The PDK used here is ASAP7 with modified .lib files: the timing, capacitance and power values were changed, while the .lef, .gds and wire RC files are unchanged. All results below are for the modified .lib, and differ from what the original PDK gives.

## config.mk

```make
export PLATFORM = asap7
export DESIGN_NAME = mmio_ctrl
export DESIGN_NICKNAME = d
export VERILOG_FILES = /design/src/rtl/mmio_pkg.sv /design/src/rtl/key_sync.sv /design/src/rtl/mmio_ctrl.sv
export SDC_FILE = /design/constraint.sdc
export NUM_CORES = 1
export LEC_CHECK = 0
export BUFFER_PORTS_ARGS = -buffer_cell BUFx2_ASAP7_75t_R
export CORE_UTILIZATION = 57
export CORNER = TC
export DETAILED_ROUTE_END_ITERATION = 10
export MAX_ROUTING_LAYER = M5
export PLACE_DENSITY_LB_ADDON = 0.08
export SKIP_CTS_REPAIR_TIMING = 1
export SYNTH_ARGS = -nofsm -noshare
export SYNTH_HDL_FRONTEND = slang
export SYNTH_SLANG_ARGS = --single-unit
export TC_NLDM_LIB_FILES = /design/modified/asap7sc7p5t_AO_RVT_TT_nldm_211120.lib /design/modified/asap7sc7p5t_INVBUF_RVT_TT_nldm_220122.lib /design/modified/asap7sc7p5t_OA_RVT_TT_nldm_211120.lib /design/modified/asap7sc7p5t_SIMPLE_RVT_TT_nldm_211120.lib /design/modified/asap7sc7p5t_SEQ_RVT_TT_nldm_220123.lib
export TNS_END_PERCENT = 20
```

## constraint.sdc

```tcl
# times in ps, capacitances in fF
create_clock -name CLK -period 230 [get_ports CLK]
set_input_delay 0 -clock CLK [delete_from_list [all_inputs] [get_ports CLK]]
set_output_delay 0 -clock CLK [all_outputs]
set_load 0.5 [all_outputs]
```

## src/rtl/mmio_pkg.sv

```systemverilog
// Shared register map and bit positions for the mmio_ctrl window.
package mmio_pkg;

  localparam logic [2:0] REG_KDATA = 3'd0;
  localparam logic [2:0] REG_SDATA = 3'd1;
  localparam logic [2:0] REG_KEDGE = 3'd2;
  localparam logic [2:0] REG_TCNT  = 3'd3;
  localparam logic [2:0] REG_TLIM  = 3'd4;
  localparam logic [2:0] REG_HEX   = 3'd5;
  localparam logic [2:0] REG_LEDR  = 3'd6;
  localparam logic [2:0] REG_TCTRL = 3'd7;

  localparam int TCTRL_EN  = 0;
  localparam int TCTRL_EXP = 1;
  localparam int TCTRL_TIE = 2;

  localparam int KEDGE_MASK_OFS = 8;
  localparam int LEDG_OFS       = 8;

endpackage

```

## src/rtl/key_sync.sv

```systemverilog
// key_sync: two-flop synchronizer with optional active-low inversion, level output
// and a one-cycle rising-edge pulse.
module key_sync #(
  parameter int W      = 4,
  parameter bit INVERT = 1'b1
) (
  input  logic         clk,
  input  logic         rst_n,
  input  logic [W-1:0] raw,
  output logic [W-1:0] lvl,
  output logic [W-1:0] rise
);

  logic [W-1:0] sync_p1, sync_p2, prev_p3;

  // Inverting ahead of the first flop lets the all-zero reset state mean "released".
  always_ff @(posedge clk or negedge rst_n) begin
    if (!rst_n) begin
      sync_p1 <= '0;
      sync_p2 <= '0;
      prev_p3 <= '0;
    end else begin
      sync_p1 <= INVERT ? ~raw : raw;
      sync_p2 <= sync_p1;
      prev_p3 <= sync_p2;
    end
  end

  assign lvl  = sync_p2;
  assign rise = sync_p2 & ~prev_p3;

endmodule

```

## src/rtl/mmio_ctrl.sv

```systemverilog
// mmio_ctrl: 8-register MMIO window (keys, switches, HEX, LEDs, interval timer).
// Define MMIO_CTRL_IRQ_EN to add IRQ, the KEDGE mask, TIE and an independent LEDG register.
module mmio_ctrl
  import mmio_pkg::*;
#(
  parameter int               DBITS = 16,
  parameter int               NKEYS = 4,
  parameter int               NSW   = 10,
  parameter int               NLEDR = 10,
  parameter int               NLEDG = 8,
  parameter logic [DBITS-1:0] BASE  = 16'hFFF0
) (
  input  logic             CLK,
  input  logic             RESET_N,
  input  logic [DBITS-1:0] ADDR,
  input  logic             WE,
  input  logic             RE,
  input  logic [DBITS-1:0] WDATA,
  output logic [DBITS-1:0] RDATA,
  output logic             HIT,
  input  logic [NKEYS-1:0] KEY,
  input  logic [NSW-1:0]   SW,
  output logic [DBITS-1:0] HEXOUT,
  output logic [NLEDR-1:0] LEDR,
  output logic [NLEDG-1:0] LEDG
`ifdef MMIO_CTRL_IRQ_EN
  ,
  output logic             IRQ
`endif
);

  logic [NKEYS-1:0] key_lvl, key_rise, kedge;
  logic [NSW-1:0]   sw_lvl, sw_rise_unused;
  logic [2:0]       sel;
  logic             wr, rd, wrap, t_en, t_exp;
  logic [DBITS-1:0] rd_val, tcnt, tlim, hex_q;
  logic [NLEDR-1:0] ledr_q;
  logic             unused_bits;
`ifdef MMIO_CTRL_IRQ_EN
  logic [NKEYS-1:0] kmask;
  logic             t_tie, irq_q;
  logic [NLEDG-1:0] ledg_q;
`endif

  key_sync #(.W(NKEYS), .INVERT(1'b1)) u_keys (
    .clk(CLK), .rst_n(RESET_N), .raw(KEY), .lvl(key_lvl), .rise(key_rise)
  );

  key_sync #(.W(NSW), .INVERT(1'b0)) u_sw (
    .clk(CLK), .rst_n(RESET_N), .raw(SW), .lvl(sw_lvl), .rise(sw_rise_unused)
  );

  assign HIT         = (ADDR[DBITS-1:4] == BASE[DBITS-1:4]);
  assign sel         = ADDR[3:1];
  assign wr          = HIT && WE;
  assign rd          = HIT && RE;
  assign wrap        = t_en && (tcnt == tlim);
  assign unused_bits = ^{ADDR[0], sw_rise_unused};

  always_comb begin
    rd_val = '0;
    case (sel)
      REG_KDATA: rd_val[NKEYS-1:0] = key_lvl;
      REG_SDATA: rd_val[NSW-1:0]   = sw_lvl;
      REG_KEDGE: begin
        rd_val[NKEYS-1:0] = kedge;
`ifdef MMIO_CTRL_IRQ_EN
        rd_val[KEDGE_MASK_OFS +: NKEYS] = kmask;
`endif
      end
      REG_TCNT:  rd_val = tcnt;
      REG_TLIM:  rd_val = tlim;
      REG_HEX:   rd_val = hex_q;
      REG_LEDR: begin
        rd_val[NLEDR-1:0] = ledr_q;
`ifdef MMIO_CTRL_IRQ_EN
        rd_val[LEDG_OFS +: NLEDG] = rd_val[LEDG_OFS +: NLEDG] | ledg_q;
`endif
      end
      REG_TCTRL: begin
        rd_val[TCTRL_EN]  = t_en;
        rd_val[TCTRL_EXP] = t_exp;
`ifdef MMIO_CTRL_IRQ_EN
        rd_val[TCTRL_TIE] = t_tie;
`endif
      end
      default: rd_val = '0;
    endcase
  end

  always_ff @(posedge CLK or negedge RESET_N) begin
    if (!RESET_N) begin
      RDATA  <= '0;
      kedge  <= '0;
      tcnt   <= '0;
      tlim   <= '0;
      hex_q  <= '0;
      ledr_q <= '0;
      t_en   <= 1'b0;
      t_exp  <= 1'b0;
`ifdef MMIO_CTRL_IRQ_EN
      kmask  <= '0;
      t_tie  <= 1'b0;
      ledg_q <= '0;
      irq_q  <= 1'b0;
`endif
    end else begin
      // Reads see pre-write state, so a combined RE/WE returns the old value.
      if (rd) RDATA <= rd_val;
      else if (RE) RDATA <= '0;

      // New press edges win over a same-cycle write-1-to-clear.
      if (wr && sel == REG_KEDGE) kedge <= (kedge & ~WDATA[NKEYS-1:0]) | key_rise;
      else kedge <= kedge | key_rise;

      if (wr && sel == REG_TLIM) begin
        tlim <= WDATA;
        tcnt <= '0;
      end else if (wrap) begin
        tcnt <= '0;
      end else if (t_en) begin
        tcnt <= tcnt + 1'b1;
      end

      if (wrap) t_exp <= 1'b1;
      else if (wr && sel == REG_TCTRL && WDATA[TCTRL_EXP]) t_exp <= 1'b0;

      if (wr && sel == REG_TCTRL) begin
        t_en <= WDATA[TCTRL_EN];
`ifdef MMIO_CTRL_IRQ_EN
        t_tie <= WDATA[TCTRL_TIE];
`endif
      end

      if (wr && sel == REG_HEX) hex_q <= WDATA;

      if (wr && sel == REG_LEDR) begin
        ledr_q <= WDATA[NLEDR-1:0];
`ifdef MMIO_CTRL_IRQ_EN
        ledg_q <= WDATA[LEDG_OFS +: NLEDG];
`endif
      end

`ifdef MMIO_CTRL_IRQ_EN
      if (wr && sel == REG_KEDGE) kmask <= WDATA[KEDGE_MASK_OFS +: NKEYS];
      irq_q <= (|(kedge & kmask)) | (t_exp & t_tie);
`endif
    end
  end

  assign HEXOUT = hex_q;
  assign LEDR   = ledr_q;
`ifdef MMIO_CTRL_IRQ_EN
  assign LEDG   = ledg_q;
  assign IRQ    = irq_q;
`else
  assign LEDG   = hex_q[NLEDG-1:0];
`endif

endmodule

```

## asap7_excerpts/config.mk

```make
# Some lines of asap7/config.mk
# The design's config.mk overrides what is set with ?=.
export DONT_USE_CELLS          = *x1p*_ASAP7* *xp*_ASAP7*
export DONT_USE_CELLS          += SDF* ICG*
export IO_PLACER_H             ?= M4
export IO_PLACER_V             ?= M5
export MIN_ROUTING_LAYER       ?= M2
export MIN_CLK_ROUTING_LAYER   ?= M4
export MAX_ROUTING_LAYER       ?= M7
```

## asap7_excerpts/tech.lef

```lef
# Some lines of asap7/lef/asap7_tech_1x_201209.lef
LAYER M1
  TYPE ROUTING ;
  DIRECTION VERTICAL ;
  PITCH 0.036 ;
  WIDTH 0.018 ;
END M1
LAYER M2
  TYPE ROUTING ;
  DIRECTION HORIZONTAL ;
  WIDTH 0.018 ;
  PITCH 0.045 0.036 ;
END M2
LAYER M3
  TYPE ROUTING ;
  DIRECTION VERTICAL ;
  PITCH 0.036 ;
  WIDTH 0.018 ;
END M3
LAYER M4
  TYPE ROUTING ;
  DIRECTION HORIZONTAL ;
  PITCH 0.048 ;
  WIDTH 0.024 ;
END M4
LAYER M5
  TYPE ROUTING ;
  DIRECTION VERTICAL ;
  PITCH 0.048 ;
  WIDTH 0.024 ;
END M5
LAYER M6
  TYPE ROUTING ;
  DIRECTION HORIZONTAL ;
  PITCH 0.064 ;
  WIDTH 0.032 ;
END M6
LAYER M7
  TYPE ROUTING ;
  DIRECTION VERTICAL ;
  PITCH 0.064 ;
  WIDTH 0.032 ;
  TYPE ROUTING ;
  DIRECTION VERTICAL ;
END M7
# Some lines of asap7/lef/asap7sc7p5t_28_R_1x_220121a.lef
SITE asap7sc7p5t
  CLASS CORE ;
  SIZE 0.054 BY 0.270 ;
END asap7sc7p5t
```

## asap7_excerpts/setRC.tcl

```tcl
# Some lines of asap7/setRC.tcl
# Resistance in kohm and capacitance in fF, per um of wire. Final timing uses extracted values instead.
set_layer_rc -layer M2 -resistance 4.62311E-02 -capacitance 1.84542E-01
set_layer_rc -layer M3 -resistance 3.63251E-02 -capacitance 1.53955E-01
set_layer_rc -layer M4 -resistance 2.03083E-02 -capacitance 1.89434E-01
set_layer_rc -layer M5 -resistance 1.93005E-02 -capacitance 1.71593E-01
set_layer_rc -layer M6 -resistance 1.18619E-02 -capacitance 1.76146E-01
set_layer_rc -layer M7 -resistance 1.25311E-02 -capacitance 1.47030E-01
set_wire_rc -signal -resistance 3.23151E-02 -capacitance 1.73323E-01
set_wire_rc -clock -resistance 5.13971E-02 -capacitance 1.44549E-01
```

## asap7_excerpts/modified/cells.lib

```liberty
/* Modified .lib (not the original ASAP7 values) */
/* Excerpt of the modified library that the flow read. Cells: for some kinds of gate, the type with
   the most total area after synthesis (run 1). Some cells of the worst setup path after synthesis
   (run 1) are included. Some of that path's arcs have their delay table, with only the index points
   near the path's slews and loads. The other tables are samples, cut to their first index points.
   All files have the units and conditions of the first. Other cells, attributes and tables are
   omitted. */
/* /design/modified/asap7sc7p5t_AO_RVT_TT_nldm_211120.lib (modified) */
library (asap7sc7p5t_AO_RVT_TT_nldm_211120) {
  delay_model : table_lookup;
  capacitive_load_unit (1,ff);
  leakage_power_unit : "1pW";
  time_unit : "1ps";
  voltage_unit : "1V";
  nom_voltage : 0.7;
  lu_table_template (delay_template_7x7_x1) {
    variable_1 : input_net_transition;
    variable_2 : total_output_net_capacitance;
  }
  power_lut_template (power_template_7x7_x1) {
    variable_1 : input_transition_time;
    variable_2 : total_output_net_capacitance;
  }
  cell (AO21x1_ASAP7_75t_R) {
    area : 0.08748;
    leakage_power () {
      value : 112.84;
    }
    pin (Y) {
      direction : output;
      function : "(A1 * A2) + (B)";
      max_capacitance : 46.08;
      timing () {
        related_pin : "A1";
        timing_sense : positive_unate;
        timing_type : combinational;
        cell_rise (delay_template_7x7_x1) {
          index_1 ("5, 10, 20");
          index_2 ("0.72, 1.44");
          values ( \
            "12.6214, 15.0986", \
            "13.46, 15.9361", \
            "15.0005, 17.4792" \
          );
        }
      }
      internal_power () {
        related_pin : "B";
        when : "(!A1 * !A2)";
        rise_power (power_template_7x7_x1) {
          index_1 ("5, 10, 20");
          index_2 ("0.72, 1.44, 2.88");
          values ( \
            "0.0525574, 0.0546655, 0.0563914", \
            "0.0503942, 0.0523832, 0.0541726", \
            "0.0482747, 0.049951, 0.052209" \
          );
        }
      }
    }
    pin (A1) {
      direction : input;
      capacitance : 0.550465;
      rise_capacitance : 0.550465;
      fall_capacitance : 0.542004;
    }
    pin (A2) {
      direction : input;
      capacitance : 0.56432;
      rise_capacitance : 0.56432;
      fall_capacitance : 0.563914;
    }
    pin (B) {
      direction : input;
      capacitance : 0.56503;
      rise_capacitance : 0.558865;
      fall_capacitance : 0.56503;
    }
  }
}
/* /design/modified/asap7sc7p5t_INVBUF_RVT_TT_nldm_220122.lib (modified) */
library (asap7sc7p5t_INVBUF_RVT_TT_nldm_211120) {
  lu_table_template (delay_template_7x7_x1) {
    variable_1 : input_net_transition;
    variable_2 : total_output_net_capacitance;
  }
  power_lut_template (power_template_7x7_x1) {
    variable_1 : input_transition_time;
    variable_2 : total_output_net_capacitance;
  }
  cell (BUFx2_ASAP7_75t_R) {
    area : 0.0729;
    leakage_power () {
      value : 199.182;
    }
    pin (Y) {
      direction : output;
      function : "A";
      max_capacitance : 92.16;
    }
    pin (A) {
      direction : input;
      capacitance : 0.801418;
      rise_capacitance : 0.801418;
      fall_capacitance : 0.801345;
    }
  }
  cell (BUFx3_ASAP7_75t_R) {
    area : 0.08748;
    pin (Y) {
      direction : output;
      function : "A";
      max_capacitance : 92.16;
      timing () {
        related_pin : "A";
        timing_sense : positive_unate;
        timing_type : combinational;
        cell_fall (delay_template_7x7_x1) {
          index_1 ("10, 20, 40");
          index_2 ("5.76, 11.52");
          values ( \
            "15.3239, 19.5276", \
            "17.6229, 21.7199", \
            "21.6833, 25.9026" \
          );
        }
      }
    }
    pin (A) {
      direction : input;
      capacitance : 0.944385;
      rise_capacitance : 0.944385;
      fall_capacitance : 0.944349;
    }
  }
  cell (INVx1_ASAP7_75t_R) {
    area : 0.04374;
    leakage_power () {
      value : 49.624;
    }
    pin (Y) {
      direction : output;
      function : "!A";
      max_capacitance : 46.08;
      timing () {
        related_pin : "A";
        timing_sense : negative_unate;
        timing_type : combinational;
        cell_rise (delay_template_7x7_x1) {
          index_1 ("5, 10, 20");
          index_2 ("0.72, 1.44, 2.88");
          values ( \
            "5.52572, 7.873, 12.4604", \
            "6.95949, 9.29272, 13.8503", \
            "9.27456, 12.2149, 16.9317" \
          );
        }
      }
      internal_power () {
        related_pin : "A";
        rise_power (power_template_7x7_x1) {
          index_1 ("5, 10, 20");
          index_2 ("0.72, 1.44");
          values ( \
            "0.0668668, 0.0686164", \
            "0.0639303, 0.0655809", \
            "0.0629008, 0.0639441" \
          );
        }
      }
    }
    pin (A) {
      direction : input;
      capacitance : 0.787309;
      rise_capacitance : 0.787309;
      fall_capacitance : 0.786952;
    }
  }
}
/* /design/modified/asap7sc7p5t_OA_RVT_TT_nldm_211120.lib (modified) */
library (asap7sc7p5t_OA_RVT_TT_nldm_211120) {
  lu_table_template (delay_template_7x7_x1) {
    variable_1 : input_net_transition;
    variable_2 : total_output_net_capacitance;
  }
  cell (OA21x2_ASAP7_75t_R) {
    area : 0.10206;
    leakage_power () {
      value : 152.927;
    }
    pin (Y) {
      direction : output;
      function : "(A1 * B) + (A2 * B)";
      max_capacitance : 92.16;
      timing () {
        related_pin : "A1";
        timing_sense : positive_unate;
        timing_type : combinational;
        cell_rise (delay_template_7x7_x1) {
          index_1 ("5, 10");
          index_2 ("1.44, 2.88, 5.76");
          values ( \
            "13.6727, 16.0633, 20.2125", \
            "14.6585, 17.0475, 21.1916" \
          );
        }
      }
    }
    pin (A1) {
      direction : input;
      capacitance : 0.593512;
      rise_capacitance : 0.585445;
      fall_capacitance : 0.593512;
    }
    pin (A2) {
      direction : input;
      capacitance : 0.625833;
      rise_capacitance : 0.624799;
      fall_capacitance : 0.625833;
    }
    pin (B) {
      direction : input;
      capacitance : 0.61274;
      rise_capacitance : 0.61274;
      fall_capacitance : 0.604669;
    }
  }
}
/* /design/modified/asap7sc7p5t_SIMPLE_RVT_TT_nldm_211120.lib (modified) */
library (asap7sc7p5t_SIMPLE_RVT_TT_nldm_211120) {
  lu_table_template (delay_template_7x7_x1) {
    variable_1 : input_net_transition;
    variable_2 : total_output_net_capacitance;
  }
  cell (AND3x1_ASAP7_75t_R) {
    area : 0.08748;
    leakage_power () {
      value : 138.041;
    }
    pin (Y) {
      direction : output;
      function : "(A * B * C)";
      max_capacitance : 46.08;
    }
    pin (A) {
      direction : input;
      capacitance : 0.825657;
      rise_capacitance : 0.824743;
      fall_capacitance : 0.825657;
    }
    pin (B) {
      direction : input;
      capacitance : 0.774221;
      rise_capacitance : 0.774221;
      fall_capacitance : 0.757541;
    }
    pin (C) {
      direction : input;
      capacitance : 0.773206;
      rise_capacitance : 0.773206;
      fall_capacitance : 0.754988;
    }
  }
  cell (AND4x2_ASAP7_75t_R) {
    area : 0.11664;
    pin (Y) {
      direction : output;
      function : "(A * B * C * D)";
      max_capacitance : 92.16;
      timing () {
        related_pin : "B";
        timing_sense : positive_unate;
        timing_type : combinational;
        cell_rise (delay_template_7x7_x1) {
          index_1 ("5, 10, 20, 40");
          index_2 ("1.44, 2.88, 5.76");
          values ( \
            "25.01, 28.4685, 34.0809", \
            "25.81, 29.2597, 34.8799", \
            "27.419, 30.8793, 36.4813", \
            "30.9068, 34.3582, 39.9123" \
          );
        }
      }
    }
    pin (A) {
      direction : input;
      capacitance : 0.831743;
      rise_capacitance : 0.830388;
      fall_capacitance : 0.831743;
    }
    pin (B) {
      direction : input;
      capacitance : 0.771617;
      rise_capacitance : 0.771617;
      fall_capacitance : 0.756311;
    }
    pin (C) {
      direction : input;
      capacitance : 0.768156;
      rise_capacitance : 0.768156;
      fall_capacitance : 0.751008;
    }
    pin (D) {
      direction : input;
      capacitance : 0.792142;
      rise_capacitance : 0.792142;
      fall_capacitance : 0.774379;
    }
  }
  cell (NAND2x1_ASAP7_75t_R) {
    area : 0.08748;
    leakage_power () {
      value : 85.7614;
    }
    pin (Y) {
      direction : output;
      function : "(!A) + (!B)";
      max_capacitance : 46.08;
      timing () {
        related_pin : "B";
        timing_sense : negative_unate;
        timing_type : combinational;
        cell_rise (delay_template_7x7_x1) {
          index_1 ("10, 20");
          index_2 ("0.72, 1.44, 2.88");
          values ( \
            "6.40206, 8.29622, 11.9966", \
            "8.38429, 10.5713, 14.2704" \
          );
        }
      }
    }
    pin (A) {
      direction : input;
      capacitance : 1.03969;
      rise_capacitance : 1.03969;
      fall_capacitance : 1.00167;
    }
    pin (B) {
      direction : input;
      capacitance : 1.03985;
      rise_capacitance : 1.03829;
      fall_capacitance : 1.03985;
    }
  }
  cell (NOR2x1_ASAP7_75t_R) {
    area : 0.08748;
    leakage_power () {
      value : 136.224;
    }
    pin (Y) {
      direction : output;
      function : "(!A * !B)";
      max_capacitance : 46.08;
      timing () {
        related_pin : "A";
        timing_sense : negative_unate;
        timing_type : combinational;
        cell_rise (delay_template_7x7_x1) {
          index_1 ("5, 10");
          index_2 ("0.72, 1.44");
          values ( \
            "6.36236, 8.28569", \
            "7.39311, 9.33163" \
          );
        }
      }
    }
    pin (A) {
      direction : input;
      capacitance : 1.42193;
      rise_capacitance : 1.36852;
      fall_capacitance : 1.42193;
    }
    pin (B) {
      direction : input;
      capacitance : 1.4444;
      rise_capacitance : 1.4444;
      fall_capacitance : 1.44089;
    }
  }
  cell (OR3x1_ASAP7_75t_R) {
    area : 0.08748;
    leakage_power () {
      value : 103.726;
    }
    pin (Y) {
      direction : output;
      function : "(A) + (B) + (C)";
      max_capacitance : 46.08;
      timing () {
        related_pin : "B";
        timing_sense : positive_unate;
        timing_type : combinational;
        cell_fall (delay_template_7x7_x1) {
          index_1 ("10, 20, 40");
          index_2 ("1.44, 2.88, 5.76");
          values ( \
            "26.6896, 31.618, 40.1611", \
            "28.6792, 33.6047, 42.1491", \
            "32.4341, 37.4, 45.9723" \
          );
        }
      }
    }
    pin (A) {
      direction : input;
      capacitance : 0.774877;
      rise_capacitance : 0.774877;
      fall_capacitance : 0.77213;
    }
    pin (B) {
      direction : input;
      capacitance : 0.724511;
      rise_capacitance : 0.709683;
      fall_capacitance : 0.724511;
    }
    pin (C) {
      direction : input;
      capacitance : 0.724886;
      rise_capacitance : 0.708675;
      fall_capacitance : 0.724886;
    }
  }
  cell (OR4x1_ASAP7_75t_R) {
    area : 0.10206;
    pin (Y) {
      direction : output;
      function : "(A) + (B) + (C) + (D)";
      max_capacitance : 46.08;
      timing () {
        related_pin : "D";
        timing_sense : positive_unate;
        timing_type : combinational;
        cell_fall (delay_template_7x7_x1) {
          index_1 ("5, 10");
          index_2 ("1.44, 2.88, 5.76");
          values ( \
            "33.8182, 39.2953, 48.4655", \
            "34.6465, 40.1228, 49.2962" \
          );
        }
      }
    }
    pin (A) {
      direction : input;
      capacitance : 0.780989;
      rise_capacitance : 0.780989;
      fall_capacitance : 0.776172;
    }
    pin (B) {
      direction : input;
      capacitance : 0.72293;
      rise_capacitance : 0.708807;
      fall_capacitance : 0.72293;
    }
    pin (C) {
      direction : input;
      capacitance : 0.717588;
      rise_capacitance : 0.703508;
      fall_capacitance : 0.717588;
    }
    pin (D) {
      direction : input;
      capacitance : 0.743074;
      rise_capacitance : 0.726778;
      fall_capacitance : 0.743074;
    }
  }
  cell (TIEHIx1_ASAP7_75t_R) {
    area : 0.04374;
    leakage_power () {
      value : 1.48185;
    }
    pin (H) {
      direction : output;
      function : "1";
    }
  }
  cell (XOR2x2_ASAP7_75t_R) {
    area : 0.16038;
    leakage_power () {
      value : 256.046;
    }
    pin (Y) {
      direction : output;
      function : "(A * !B) + (!A * B)";
      max_capacitance : 92.16;
      timing () {
        related_pin : "A";
        timing_sense : positive_unate;
        timing_type : combinational;
        when : "!B";
        cell_rise (delay_template_7x7_x1) {
          index_1 ("5, 10, 20");
          index_2 ("1.44, 2.88");
          values ( \
            "12.3186, 14.4077", \
            "12.9637, 15.0514", \
            "14.1598, 16.2378" \
          );
        }
      }
    }
    pin (A) {
      direction : input;
      capacitance : 1.16946;
      rise_capacitance : 1.06572;
      fall_capacitance : 1.16946;
    }
    pin (B) {
      direction : input;
      capacitance : 1.23448;
      rise_capacitance : 1.23448;
      fall_capacitance : 1.22471;
    }
  }
}
/* /design/modified/asap7sc7p5t_SEQ_RVT_TT_nldm_220123.lib (modified) */
library (asap7sc7p5t_SEQ_RVT_TT_nldm_220123) {
  lu_table_template (delay_template_7x7) {
    variable_1 : input_net_transition;
    variable_2 : total_output_net_capacitance;
  }
  power_lut_template (passive_power_template_7x1) {
    variable_1 : input_transition_time;
  }
  cell (DFFASRHQNx1_ASAP7_75t_R) {
    area : 0.37908;
    leakage_power () {
      value : 282.784;
    }
    pin (QN) {
      direction : output;
      function : "IQN";
      max_capacitance : 46.08;
      timing () {
        related_pin : "CLK";
        timing_sense : non_unate;
        timing_type : rising_edge;
        cell_fall (delay_template_7x7) {
          index_1 ("5, 10, 20");
          index_2 ("1.44, 2.88, 5.76");
          values ( \
            "32.5545, 37.641, 45.1614", \
            "33.5204, 38.6094, 46.1297", \
            "35.4015, 40.4915, 48.0131" \
          );
        }
      }
    }
    pin (CLK) {
      direction : input;
      capacitance : 0.703606;
      rise_capacitance : 0.703606;
      fall_capacitance : 0.700866;
      internal_power () {
        when : "(!D * !RESETN * !SETN * !QN)";
        rise_power (passive_power_template_7x1) {
          index_1 ("5, 10");
          values ( \
            "0.18424, 0.182235" \
          );
        }
      }
    }
    pin (D) {
      direction : input;
      capacitance : 0.853752;
      rise_capacitance : 0.853752;
      fall_capacitance : 0.849308;
    }
    pin (RESETN) {
      direction : input;
      capacitance : 1.12448;
      rise_capacitance : 1.12448;
      fall_capacitance : 1.12073;
    }
    pin (SETN) {
      direction : input;
      capacitance : 1.64076;
      rise_capacitance : 1.6374;
      fall_capacitance : 1.64076;
    }
    ff (IQN,IQNN) {
      clear : "!SETN";
      clocked_on : "CLK";
      next_state : "!D";
      preset : "!RESETN";
    }
  }
}
```

# results with the modified .lib
== Word-level counts from Yosys, hierarchy flattened ==
Index checks and enable logic that the tools add are counted.
Storage, ports and cells
  bits in registers: 112
  bits of input ports: 50
  output and inout port bits: 51
  word-level logic and storage cells: 55
Operators by class
  add/subtract/negate cells: 1
  eq/ne operators: 9
  mux-type cells: 12
  bitwise gates (word level): 7
  reductions and logical operators: 13
Operators by type and width (count)
  2-to-1 mux 16 bit: 5
  one-hot mux 6 bit (5 select lines): 1
  one-hot mux 6 bit (3 select lines): 1
  adder 16 x 1 -> 16 bit (second input constant): 1
  equality test 16 bit: 1
  one-hot mux 2 bit (8 select lines): 1
  one-hot mux 2 bit (7 select lines): 1
  equality test 12 bit (second input constant): 1
  equality test 3 bit (second input constant): 4
  inverter 4 bit: 3
  logical AND 1 bit: 9
  bitwise AND 4 bit: 2
  OR 4 bit: 2
  equality test 3 x 2 -> 1 bit (second input constant): 2
  2-to-1 mux 4 bit: 1
  nonzero test 2 bit: 2
  equality test 3 x 1 -> 1 bit (second input constant): 1
  zero test 3 bit: 1
  nonzero test 3 bit: 1
  2-to-1 mux 1 bit: 2

== Longest topological paths before layout ==
Gate-level depths: netlist (run 1).
  depth in word-level cells: 6
  depth in mapped cells: 7

== Hierarchy ==
Synthesis (run 1) repeated with hierarchy kept, for this count alone.
Second synthesis, totals
  cell total of the unflattened synthesis: 550
  area, all modules: 85.818 sq um
By module, submodules not included
  mmio_ctrl: times used 1, cells each 460, area an instance 65.756 sq um, sequential area each 30.326 sq um
  key_sync (u_sw): times used 1, cells each 61, area an instance 14.186 sq um, sequential area each 11.372 sq um
  key_sync (u_keys): times used 1, cells each 29, area an instance 5.876 sq um, sequential area each 4.549 sq um

== Worst setup path before layout (run 1) ==
Ideal clock, no wire load.
  kind: reg-to-reg
  start point: register tcnt[0]
  end point: register tcnt[14]
  library setup time: 10.8 ps
  arrival: 199.2 ps
  slack: 19.9 ps
  cell stages (with the launch flop): 8
  period minus slack after synthesis: 210.1 ps
  cells stage by stage: DFFASRHQNx1 -> BUFx6f -> OR4x1 -> OR3x1 -> BUFx3 -> OR3x1 -> NAND2x1 -> AND4x2
On the way
  longest elaborated chain between the ends: 4
  elaborated cells between the ends (all ways): 7
  classes of those cells: add/sub (1); eq/ne (1); mux (3); reduce/logical (2)
Ends and longest elaborated chain
  start, declared: line mmio_ctrl.sv:36  | logic [DBITS-1:0] rd_val, tcnt, tlim, hex_q;
  start signal, assigned: line mmio_ctrl.sv:122  | tcnt <= tcnt + 1'b1;
  adder 16 x 1 -> 16 bit or equality test 16 bit (tied branches): line mmio_ctrl.sv:122, mmio_ctrl.sv:57
  2-to-1 mux 16 bit or logical AND 1 bit (tied branches): line mmio_ctrl.sv:121, mmio_ctrl.sv:57
  2-to-1 mux 16 bit: line mmio_ctrl.sv:119  | end else if (wrap) begin
  2-to-1 mux 16 bit: line mmio_ctrl.sv:116  | if (wr && sel == REG_TLIM) begin
Parallel ways exist; a longest one is shown, timed or not. The select of a mux whose other input is x is not followed.
A chain may end at the register's enable or synchronous reset.

== Final worst setup path (run 1) ==
  start point: register tcnt[0]
  end point: register tcnt[8]
The elaborated chain is that of the path after synthesis.

== The excerpt's cells in the synthesized netlist (run 1) ==
Instances and area
  DFFASRHQNx1: count 112, area 42.457 sq um
  INVx1: count 90, area 3.937 sq um
  AO21x1: count 43, area 3.762 sq um
  OA21x2: count 35, area 3.572 sq um
  NAND2x1: count 38, area 3.324 sq um
  BUFx2: count 33, area 2.406 sq um
  AND3x1: count 20, area 1.750 sq um
  OR3x1: count 19, area 1.662 sq um
  XOR2x2: count 8, area 1.283 sq um
  OR4x1: count 10, area 1.021 sq um
  NOR2x1: count 9, area 0.787 sq um
  AND4x2: count 1, area 0.117 sq um
  BUFx3: count 1, area 0.087 sq um
  TIEHIx1: count 1, area 0.044 sq um
  types not in the excerpt (20): count 123, area 15.353 sq um
  total: count 543, area 81.561 sq um

== Slew, load and delay along the worst setup path after synthesis (run 1) ==
Ideal clock, no wire load.
Start of the path
  kind: reg-to-reg
  clock arrival at the launching flip-flop: 0.0 ps
Arcs
  DFFASRHQNx1: pins CLK to QN, edge in and out rise to fall, input transition 0.0 ps, load 1.80 fF, arc delay 32.9 ps
  BUFx6f: pins A to Y, edge in and out fall to fall, input transition 17.0 ps, load 8.14 fF, arc delay 15.1 ps
  OR4x1: pins D to Y, edge in and out fall to fall, input transition 8.8 ps, load 2.76 fF, arc delay 39.5 ps
  OR3x1: pins C to Y, edge in and out fall to fall, input transition 23.3 ps, load 1.66 fF, arc delay 30.1 ps
  BUFx3: pins A to Y, edge in and out fall to fall, input transition 15.3 ps, load 7.97 fF, arc delay 18.1 ps
  OR3x1: pins B to Y, edge in and out fall to fall, input transition 14.1 ps, load 2.32 fF, arc delay 30.5 ps
  NAND2x1: pins B to Y, edge in and out fall to rise, input transition 18.8 ps, load 0.77 fF, arc delay 8.3 ps
  AND4x2: pins B to Y, edge in and out rise to rise, input transition 12.0 ps, load 0.85 fF, arc delay 24.7 ps
At the end point
  arrival: 199.2 ps
  data required time: 219.2 ps
  slack: 19.9 ps

# results with the modified .lib
==> results of run 1 <==
==> where the power goes <==
group / internal [W] / switching, W
Combinational: 0.000107 / 0.000166
Clock: 0.0000805 / 0.000304
Sequential: 0.000307 / 0.0000250
Total: 0.000495 / 0.000495
==> worst paths after layout <==
path	depth (start not counted)	endpoint	slack, ps
hold / removal	6	u_sw.sync_p1[7]	2
setup / recovery	6	tcnt[8]	12
min in group asynchronous	6	u_keys.sync_p1[3]	6
setup reg to reg	6	tcnt[8]	12
max in group asynchronous	6	tcnt[4]	161
hold reg to reg	1	u_keys.lvl[0]	26
==> metrics by stage <==
stage	setup slack (ps)	area (um^2)	utilization, %	total power, W
5_1_grt	9.42	111	78.0	0.00102
4_1_cts	13.7	98.5	69.5	0.000940
3_3_place_gp	20.5	96.0	67.7	0.000562
2_1_floorplan	19.9	86.4	-	0.000489
6_report	11.9	111	78.0	0.000990
3_5_place_dp	19.3	96.0	67.7	0.000566
==> critical path: cells and delay by family, from the launching register on <==
kind / cells / cell delay, ps
AO/OA/AOI/OAI: 2 / 26
buffers and inverters: 1 / 21
flip-flops: 1 / 38
AND/OR/NAND/NOR: 3 / 120
==> synth_stat cells (9+ instances only) <==
library cell	count	area share, %
AND2x2	10	1.1
AND3x1	20	2.1
AO21x1	43	4.6
AO32x1	12	1.7
BUFx2	33	2.9
DFFASRHQNx1	112	52
INVx1	90	4.8
NAND2x1	38	4.1
NOR2x1	9	0.97
OA211x2	18	2.6
OA21x2	35	4.4
OAI21x1	18	2.6
OAI22x1	21	3.8
OR3x1	19	2.0
OR4x1	10	1.3
==> routing by layer <==
metal | up-vias | GRT usage (%)
M1 | 2495 | -
M2 | 3847 | 25.7
M3 | 569 | 23.1
M4 | 104 | 2.86
M5 | 0 | 3.92
M6 | 0 | -
M7 | - | -
==> sequential cells by signal (all words and copies together), names as in the netlist, 10 cells and up <==
signal        flops
tcnt             16
u_sw.sync_p1     10
u_sw.lvl         10
tlim             16
HEXOUT           16
LEDR             10
RDATA            16
==> kinds of logic (layout without fill, tap and decap cells) <==
family | Yosys count | after routing | share of synthesized area [%]
and+or+nand+nor | 124 | 124 | 13.9
AOI/OAI and AO/OA | 171 | 171 | 24.0
xor gates and xnor gates | 10 | 10 | 1.97
buffers and inverters | 125 | 397 | 8.06
DFF | 112 | 112 | 52.1
other | 1 | 112 | 0.0536
==> final cells by class <==
class | instances | area share, %
tie cells | 112 | 4.43
inverters | 90 | 3.56
clock inverters | 7 | 1.49
multi-input cells | 305 | 29.4
well taps | 88 | 2.32
flip-flops and latches | 112 | 38.4
repair buffers | 291 | 19.6
clock buffers | 9 | 0.830
==> impl_metrics.tcl, run 1 <==
set metrics [dict create \
    max_cap_viol_count 0 \
    num_rows 44 \
    die_w_um 14.0 \
    synthArstFlopShare_pct 100 \
    syn_inst 543 \
    cts_sinks 112 \
    cp-end-kind "flip-flop" \
    wl_per_cell_um 2.07 \
    fin_crit_ps 218 \
    m2_length_um 640 \
    grt_usage_pct 14.8 \
    die_y_um 14.0 \
    crit_top_cell "OR3x1" \
    final_nets 971 \
    numCtsBuffers 9 \
    skew_ps 5.06 \
    hold_class "input pin to flip-flop" \
    clock.fmax_ghz 4.58 \
    arrival_ps 256 \
    hold_ws_ps 1.73 \
    status "finished, final reports clean" \
    power_density_mw_per_mm2 8950 \
    h-tree-depth 3 \
    final_common_cell "BUFx2" \
    multi_input_area_um2 32.5 \
    n_antenna_cell 0 \
    clkSlewWorstSetupHoldPaths_ps 31 \
    grt_max_degree 49 \
    final_cells 1014 \
    dr_wl_m4_um 246 \
    core_area_um2 142 \
    finalHoldViolations 0 \
    wl_um 2100 \
    start_util_pct 57.5 \
    m3_length_um 1120 \
    syn_area_per_cell_um2 0.150 \
    pin_count 101 \
    vias_per_cell 6.92 \
    regToRegStartpoint "tcnt[0]" \
    portBuffers 99 \
    yosysWarnings 1 \
    synth-seq-cells 112 \
    cp_data_required_time_ps 268 \
    crit_path_max_fanout 8 \
    dieArea_um2 195 \
    grt_overflow 0 \
    irDropWorstVdd_uv 4710 \
    p_leak_nw 98.2 \
    dpl.cell_count 832 \
    area_growth_pct 35.6 \
    grt_first_pass_wirelength_um 2790 \
    critPathKind "flip-flop to flip-flop" \
    min_from "SW[7]" \
    place.gp.congestion 0.609 \
    drive_above_1_share_pct 43.2 \
    crit_slowest_cell "OR3x1" \
    path_cells "OR4x1 -> OR3x1 -> BUFx3 -> OR3x1 -> OAI21x1 -> OA211x2" \
    cpPeakStageDelay_ps 48 \
    rsz0062_at_grt "no" \
    clk_latency_ps 49 \
    fillers 651 \
    grt_pass1_vias 5613 \
    cp-startpoint "tcnt[0]" \
    cts_tree "done" \
    cts_buffer_depth 2 \
    tns_ps 0 \
    final_cell_mix "264 x BUFx2, 112 x DFFASRHQNx1, 112 x TIEHIx1" \
    dpl.hpwl_um 1340 \
    ys.flop_type "DFFASRHQNx1" \
    route.vias.total 7015 \
    first_pass_iters 4 \
    slew-limit-headroom_pct 58.6 \
    worst_pin_slew_ps 133 \
    finalCritPeriodShare_pct 94.8 \
    netlist_area_um2 81.6 \
    drt_iter0_markers 196 \
    drtAntennaViolNets 0 \
    remaining_drc_errors 0 \
    synth_cell_types 34 \
    root_buffer "BUFx4" \
    drv_slew 0 \
    top_layer_used "M5" \
    ff_latch_area_um2 42.5 \
    synth_seq_area_share_pct 52.1 \
    finalSetupViolCount 0 \
    start_kind "flip-flop" \
]
Power figures use the tool's default switching activity.
==> run 2, diff against run 1 <==
--- a/config.mk
+++ b/config.mk
@@ -6,7 +6,7 @@
 export NUM_CORES = 1
 export LEC_CHECK = 0
 export BUFFER_PORTS_ARGS = -buffer_cell BUFx2_ASAP7_75t_R
-export CORE_UTILIZATION = 57
+export CORE_UTILIZATION = 59
 export CORNER = TC
 export DETAILED_ROUTE_END_ITERATION = 10
 export MAX_ROUTING_LAYER = M5
==> constraint.sdc (replaced) <==
# times in ps, capacitances in fF
create_clock -name CLK -period 280 [get_ports CLK]
set_input_delay 0 -clock CLK [delete_from_list [all_inputs] [get_ports CLK]]
set_output_delay 0 -clock CLK [all_outputs]
set_load 0.5 [all_outputs]
# results with the modified .lib
==> run 2 against run 1 <==
Net effect: setup slack improved by 29 ps; count of clock-buffer cells in the layout rose by 2; wire length about the same; sequential power shrank 12%; via count down 1.1%; final cell count fell by 2.6%; total power shrank 18%; design area shrank 1.9%; highest routed layer unchanged.
==> impl_metrics.tcl, run 2 (synthesis results as in run 1) <==
set metrics [dict create \
    multi_input_area_um2 32.5 \
    dpl.hpwl_um 1320 \
    final_cell_mix "254 x BUFx2, 112 x DFFASRHQNx1, 112 x TIEHIx1" \
    combPwrFrac_pct 23.1 \
    power_frac_seq_pct 36.0 \
    core_area_um2 136 \
    remaining_drc_errors 0 \
    tns_ps 0 \
    numCtsBuffers 9 \
    skew_ps 4.99 \
    hold_ws_ps 1.18 \
    ff_latch_area_um2 42.5 \
    slew-limit-headroom_pct 50.1 \
    p_leak_nw 94.6 \
    finalCritPeriodShare_pct 85.4 \
    final_common_cell "BUFx2" \
    num_rows 43 \
    start_util_pct 60.0 \
    clkSlewWorstSetupHoldPaths_ps 29 \
    finalSetupViolCount 0 \
    fin_area_um2 109 \
    wl_per_cell_um 2.12 \
    final_nets 947 \
    crit_path_max_fanout 11 \
    root_buffer "BUFx4" \
    clk_latency_ps 49 \
    grt_overflow 0 \
    switchingPower_w 0.000388 \
    dpl.cell_count 816 \
    irDropWorstVdd_uv 4490 \
    finalHoldViolations 0 \
    grt_pass1_vias 5632 \
    area_growth_pct 33.1 \
    clock.fmax_ghz 4.18 \
    drt_iter0_markers 244 \
    status "finished, final reports clean" \
    drv_slew 0 \
    arrival_ps 276 \
    power_density_mw_per_mm2 7450 \
    critPathKind "flip-flop to flip-flop" \
    h-tree-depth 3 \
    route.vias.total 6936 \
    pin_count 101 \
    wl_um 2090 \
    start_kind "flip-flop" \
    dieArea_um2 189 \
    die_y_um 13.8 \
    fillers 580 \
    final_cells 988 \
    grt_first_pass_wirelength_um 2790 \
    worst_pin_slew_ps 160 \
    intPower_w 0.000421 \
    place.gp.congestion 0.653 \
    cts_tree "done" \
    grt_usage_pct 15.0 \
    first_pass_iters 4 \
    placed_cell_area_um2 94.6 \
    max_cap_viol_count 0 \
    hold_class "input pin to flip-flop" \
    swShare_pct 48.0 \
    p_clk_share_pct 40.9 \
    grt_max_degree 52 \
    die_w_um 13.8 \
    drtAntennaViolNets 0 \
    cts_sinks 112 \
    cp_data_required_time_ps 316 \
    cts_buffer_depth 2 \
    drive_above_1_share_pct 41.8 \
    cp-end-kind "flip-flop" \
    p_total_w 0.000809 \
    rsz0062_at_grt "no" \
    portBuffers 99 \
    vias_per_cell 7.02 \
    fin_crit_ps 239 \
    n_antenna_cell 0 \
]
run 2: cell types whose count changed in the layout (fill, tap and decap cells not counted), sizes merged:
cell / before / now
BUF: 300 / 278
CKINVDC: 4 / 3
INV: 93 / 92
run 2: critical path, stage by stage (launching register included):
cell and delay, ps:
DFFASRHQNx1 49, OR4x1 45, OR3x1 55, OR3x1 40, NAND2x1 10, AND4x2 25
run 2: power groups by stage:
stage	registers [W]	clock network [W]	logic, W
after floorplan	0.000292	0	0.000109
after global placement	0.000296	0	0.000147
after detailed placement	0.000297	0	0.000149
after CTS	0.000290	0.000329	0.000150
after global routing	0.000293	0.000343	0.000195
final	0.000291	0.000331	0.000187
run 2: area by class of cell:
cell class,instances,share of cell area [%]
flip-flops and latches,112,39.1
inverters,90,3.63
well taps,86,2.31
clock inverters,5,1.03
clock buffers,11,1.33
multi-input cells,305,29.9
tie cells,112,4.51
repair buffers,267,18.2
run 2: metal layers:
metal	wire, um	track usage, %	vias to the layer above
M7	0	-	-
M6	0	-	0
M5	81	4.26	0
M4	276	1.97	91
M3	1110	23.8	666
M2	627	26.3	3732
M1	-	-	2447
run 2: path summary, 6_finish.rpt:
| check | start | to | slack [ps] | depth (start not counted) |
|---|---|---|---|---|
| worst max register to register | tcnt[2] | tcnt[14] | 41 | 5 |
| max in group asynchronous | RESET_N | RDATA[6] | 219 | 5 |
| min in group asynchronous | RESET_N | u_sw.lvl[1] | 8 | 6 |
| worst max-delay path | tcnt[2] | tcnt[14] | 41 | 5 |
| worst min-delay path | WDATA[2] | LEDR[2] | 1 | 5 |
| worst min register to register | u_sw.sync_p1[1] | u_sw.lvl[1] | 28 | 1 |
run 2: metrics by stage:
step                utilization (%)  setup WS [ps]
finish                         79.8           40.8
global route                   79.8           36.0
CTS                            71.4           44.8
detailed placement             69.6           48.5
global placement               69.6           50.8
floorplan                         -           69.9
==> run 3, diff against run 2 <==
--- a/config.mk
+++ b/config.mk
@@ -9,11 +9,11 @@
 export CORE_UTILIZATION = 59
 export CORNER = TC
 export DETAILED_ROUTE_END_ITERATION = 10
+export GPL_TIMING_DRIVEN = 1
 export MAX_ROUTING_LAYER = M5
-export PLACE_DENSITY_LB_ADDON = 0.08
+export PLACE_DENSITY = 0.94
 export SKIP_CTS_REPAIR_TIMING = 1
 export SYNTH_ARGS = -nofsm -noshare
 export SYNTH_HDL_FRONTEND = slang
 export SYNTH_SLANG_ARGS = --single-unit
 export TC_NLDM_LIB_FILES = /design/modified/asap7sc7p5t_AO_RVT_TT_nldm_211120.lib /design/modified/asap7sc7p5t_INVBUF_RVT_TT_nldm_220122.lib /design/modified/asap7sc7p5t_OA_RVT_TT_nldm_211120.lib /design/modified/asap7sc7p5t_SIMPLE_RVT_TT_nldm_211120.lib /design/modified/asap7sc7p5t_SEQ_RVT_TT_nldm_220123.lib
-export TNS_END_PERCENT = 20
# results with the modified .lib
==> run 3 against run 2 <==
Net effect: design area about the same; wire length rose by 15%; sequential share of layout area is essentially flat; via count is 7.3% higher.
==> impl_metrics.tcl, run 3 (synthesis results as in run 1) <==
set metrics [dict create \
    portBuffers 99 \
    hold_class "input pin to asynchronous set/reset pin" \
    grt_first_pass_wirelength_um 2810 \
    arrival_ps 286 \
    grt_usage_pct 15.0 \
    clock.fmax_ghz 4.14 \
    skew_ps 6.45 \
    grt_overflow 0 \
    final_nets 947 \
    m3_length_um 1270 \
    fin_area_um2 109 \
    cp-end-kind "flip-flop" \
    max_cap_viol_count 0 \
    num_rows 43 \
    final_common_cell "BUFx2" \
    wl_per_cell_um 2.43 \
    drv_slew 0 \
    power_density_mw_per_mm2 7420 \
    cts_sinks 112 \
    dieArea_um2 189 \
    cp_data_required_time_ps 324 \
    finalHoldViolations 0 \
    dpl.hpwl_um 1340 \
    core_area_um2 136 \
    numCtsBuffers 9 \
    die_y_um 13.8 \
    m2_length_um 593 \
    final_cell_mix "255 x BUFx2, 112 x DFFASRHQNx1, 112 x TIEHIx1" \
    clkSlewWorstSetupHoldPaths_ps 30 \
    p_leak_nw 94.5 \
    wl_um 2410 \
    final_cells 988 \
    vias_per_cell 7.53 \
    remaining_drc_errors 0 \
    clk_latency_ps 50 \
    cts_tree "done" \
    finalCritPeriodShare_pct 86.3 \
    grt_max_degree 47 \
    route.vias.total 7439 \
    place.gp.congestion 0.675 \
    dpl.cell_count 815 \
    rsz0062_at_grt "no" \
    dr_wl_m4_um 372 \
    first_pass_iters 8 \
    slew-limit-headroom_pct 38.8 \
    area_growth_pct 33.0 \
    fin_crit_ps 242 \
    n_antenna_cell 0 \
    status "finished, final reports clean" \
    worst_pin_slew_ps 196 \
    finalSetupViolCount 0 \
    pin_count 101 \
    start_util_pct 60.0 \
    grt_pass1_vias 5700 \
    tns_ps 0 \
    critPathKind "flip-flop to flip-flop" \
    die_w_um 13.8 \
    placed_cell_area_um2 94.6 \
    drive_above_1_share_pct 41.8 \
    crit_path_max_fanout 11 \
    root_buffer "BUFx4" \
    drt_iter0_markers 244 \
    h-tree-depth 3 \
    start_kind "flip-flop" \
    irDropWorstVdd_uv 5360 \
    cts_buffer_depth 2 \
    drtAntennaViolNets 0 \
]
-- run 3: changes by cell type in the layout (fill, tap and decap cells not counted), sizes merged --
| cell | change |
|---|---|
| BUF | -1 |
| INV | +1 |
-- run 3: final timing paths --
| kind | from | endpoint | slack, ps | cells past startpoint |
|---|---|---|---|---|
| hold reg to reg | u_sw.sync_p1[7] | u_sw.lvl[7] | 24 | 1 |
| setup reg to reg | tcnt[1] | tcnt[15] | 38 | 5 |
| hold / removal | RESET_N | u_sw.lvl[4] | 1 | 5 |
| max in group asynchronous | RESET_N | RDATA[1] | 206 | 5 |
| min in group CLK | WDATA[0] | kedge[0] | 2 | 6 |
| setup / recovery | tcnt[1] | tcnt[15] | 38 | 5 |
-- run 3: critical path, stage by stage, from the launching register on --
cell         delay, ps
DFFASRHQNx1         51
OR4x1               44
OR3x1               54
OR4x1               45
OR3x1               27
AND3x1              13
-- run 3: power breakdown --
| part | switching (W) | internal [W] | leakage (nW) | total (W) |
|---|---|---|---|---|
| combinational | 0.000118 | 0.0000739 | 72.7 | 0.000192 |
| clock | 0.000242 | 0.0000793 | 2.94 | 0.000322 |
| sequential | 0.0000384 | 0.000253 | 18.8 | 0.000291 |
| total | 0.000399 | 0.000406 | 94.5 | 0.000805 |
-- run 3: layout make-up --
cell class | instances | area (um^2)
Clock inverter | 6 | 1.28
Clock buffer | 10 | 1.18
Multi-Input combinational cell | 305 | 32.5
Sequential cell | 112 | 42.5
Inverter | 90 | 3.94
Fill cell | 459 | 27.5
Timing Repair Buffer | 267 | 19.8
Tap cell | 86 | 2.51
Tie cell | 112 | 4.90
-- run 3: metal layers --
layer / track usage (%) / vias up / part of all wire (%)
M1: - / 2447 / -
M2: 24.5 / 3853 / 25
M3: 24.5 / 973 / 53
M4: 2.34 / 166 / 15
M5: 5.04 / 0 / 7.0
M6: - / 0 / 0
M7: - / - / 0
-- run 3: per-stage QoR --
stage          hold WS [ps]  power, W  worst slack (ps)  util [%]
6_report               1.25  0.000805              38.3      79.8
5_1_grt              -0.329  0.000822              38.6      79.8
4_1_cts               -49.5  0.000753              45.7      71.3
3_5_place_dp           4.34  0.000446              49.6      69.5
3_3_place_gp           4.27  0.000442              52.4      69.5
2_1_floorplan         -11.9  0.000402              69.9         -
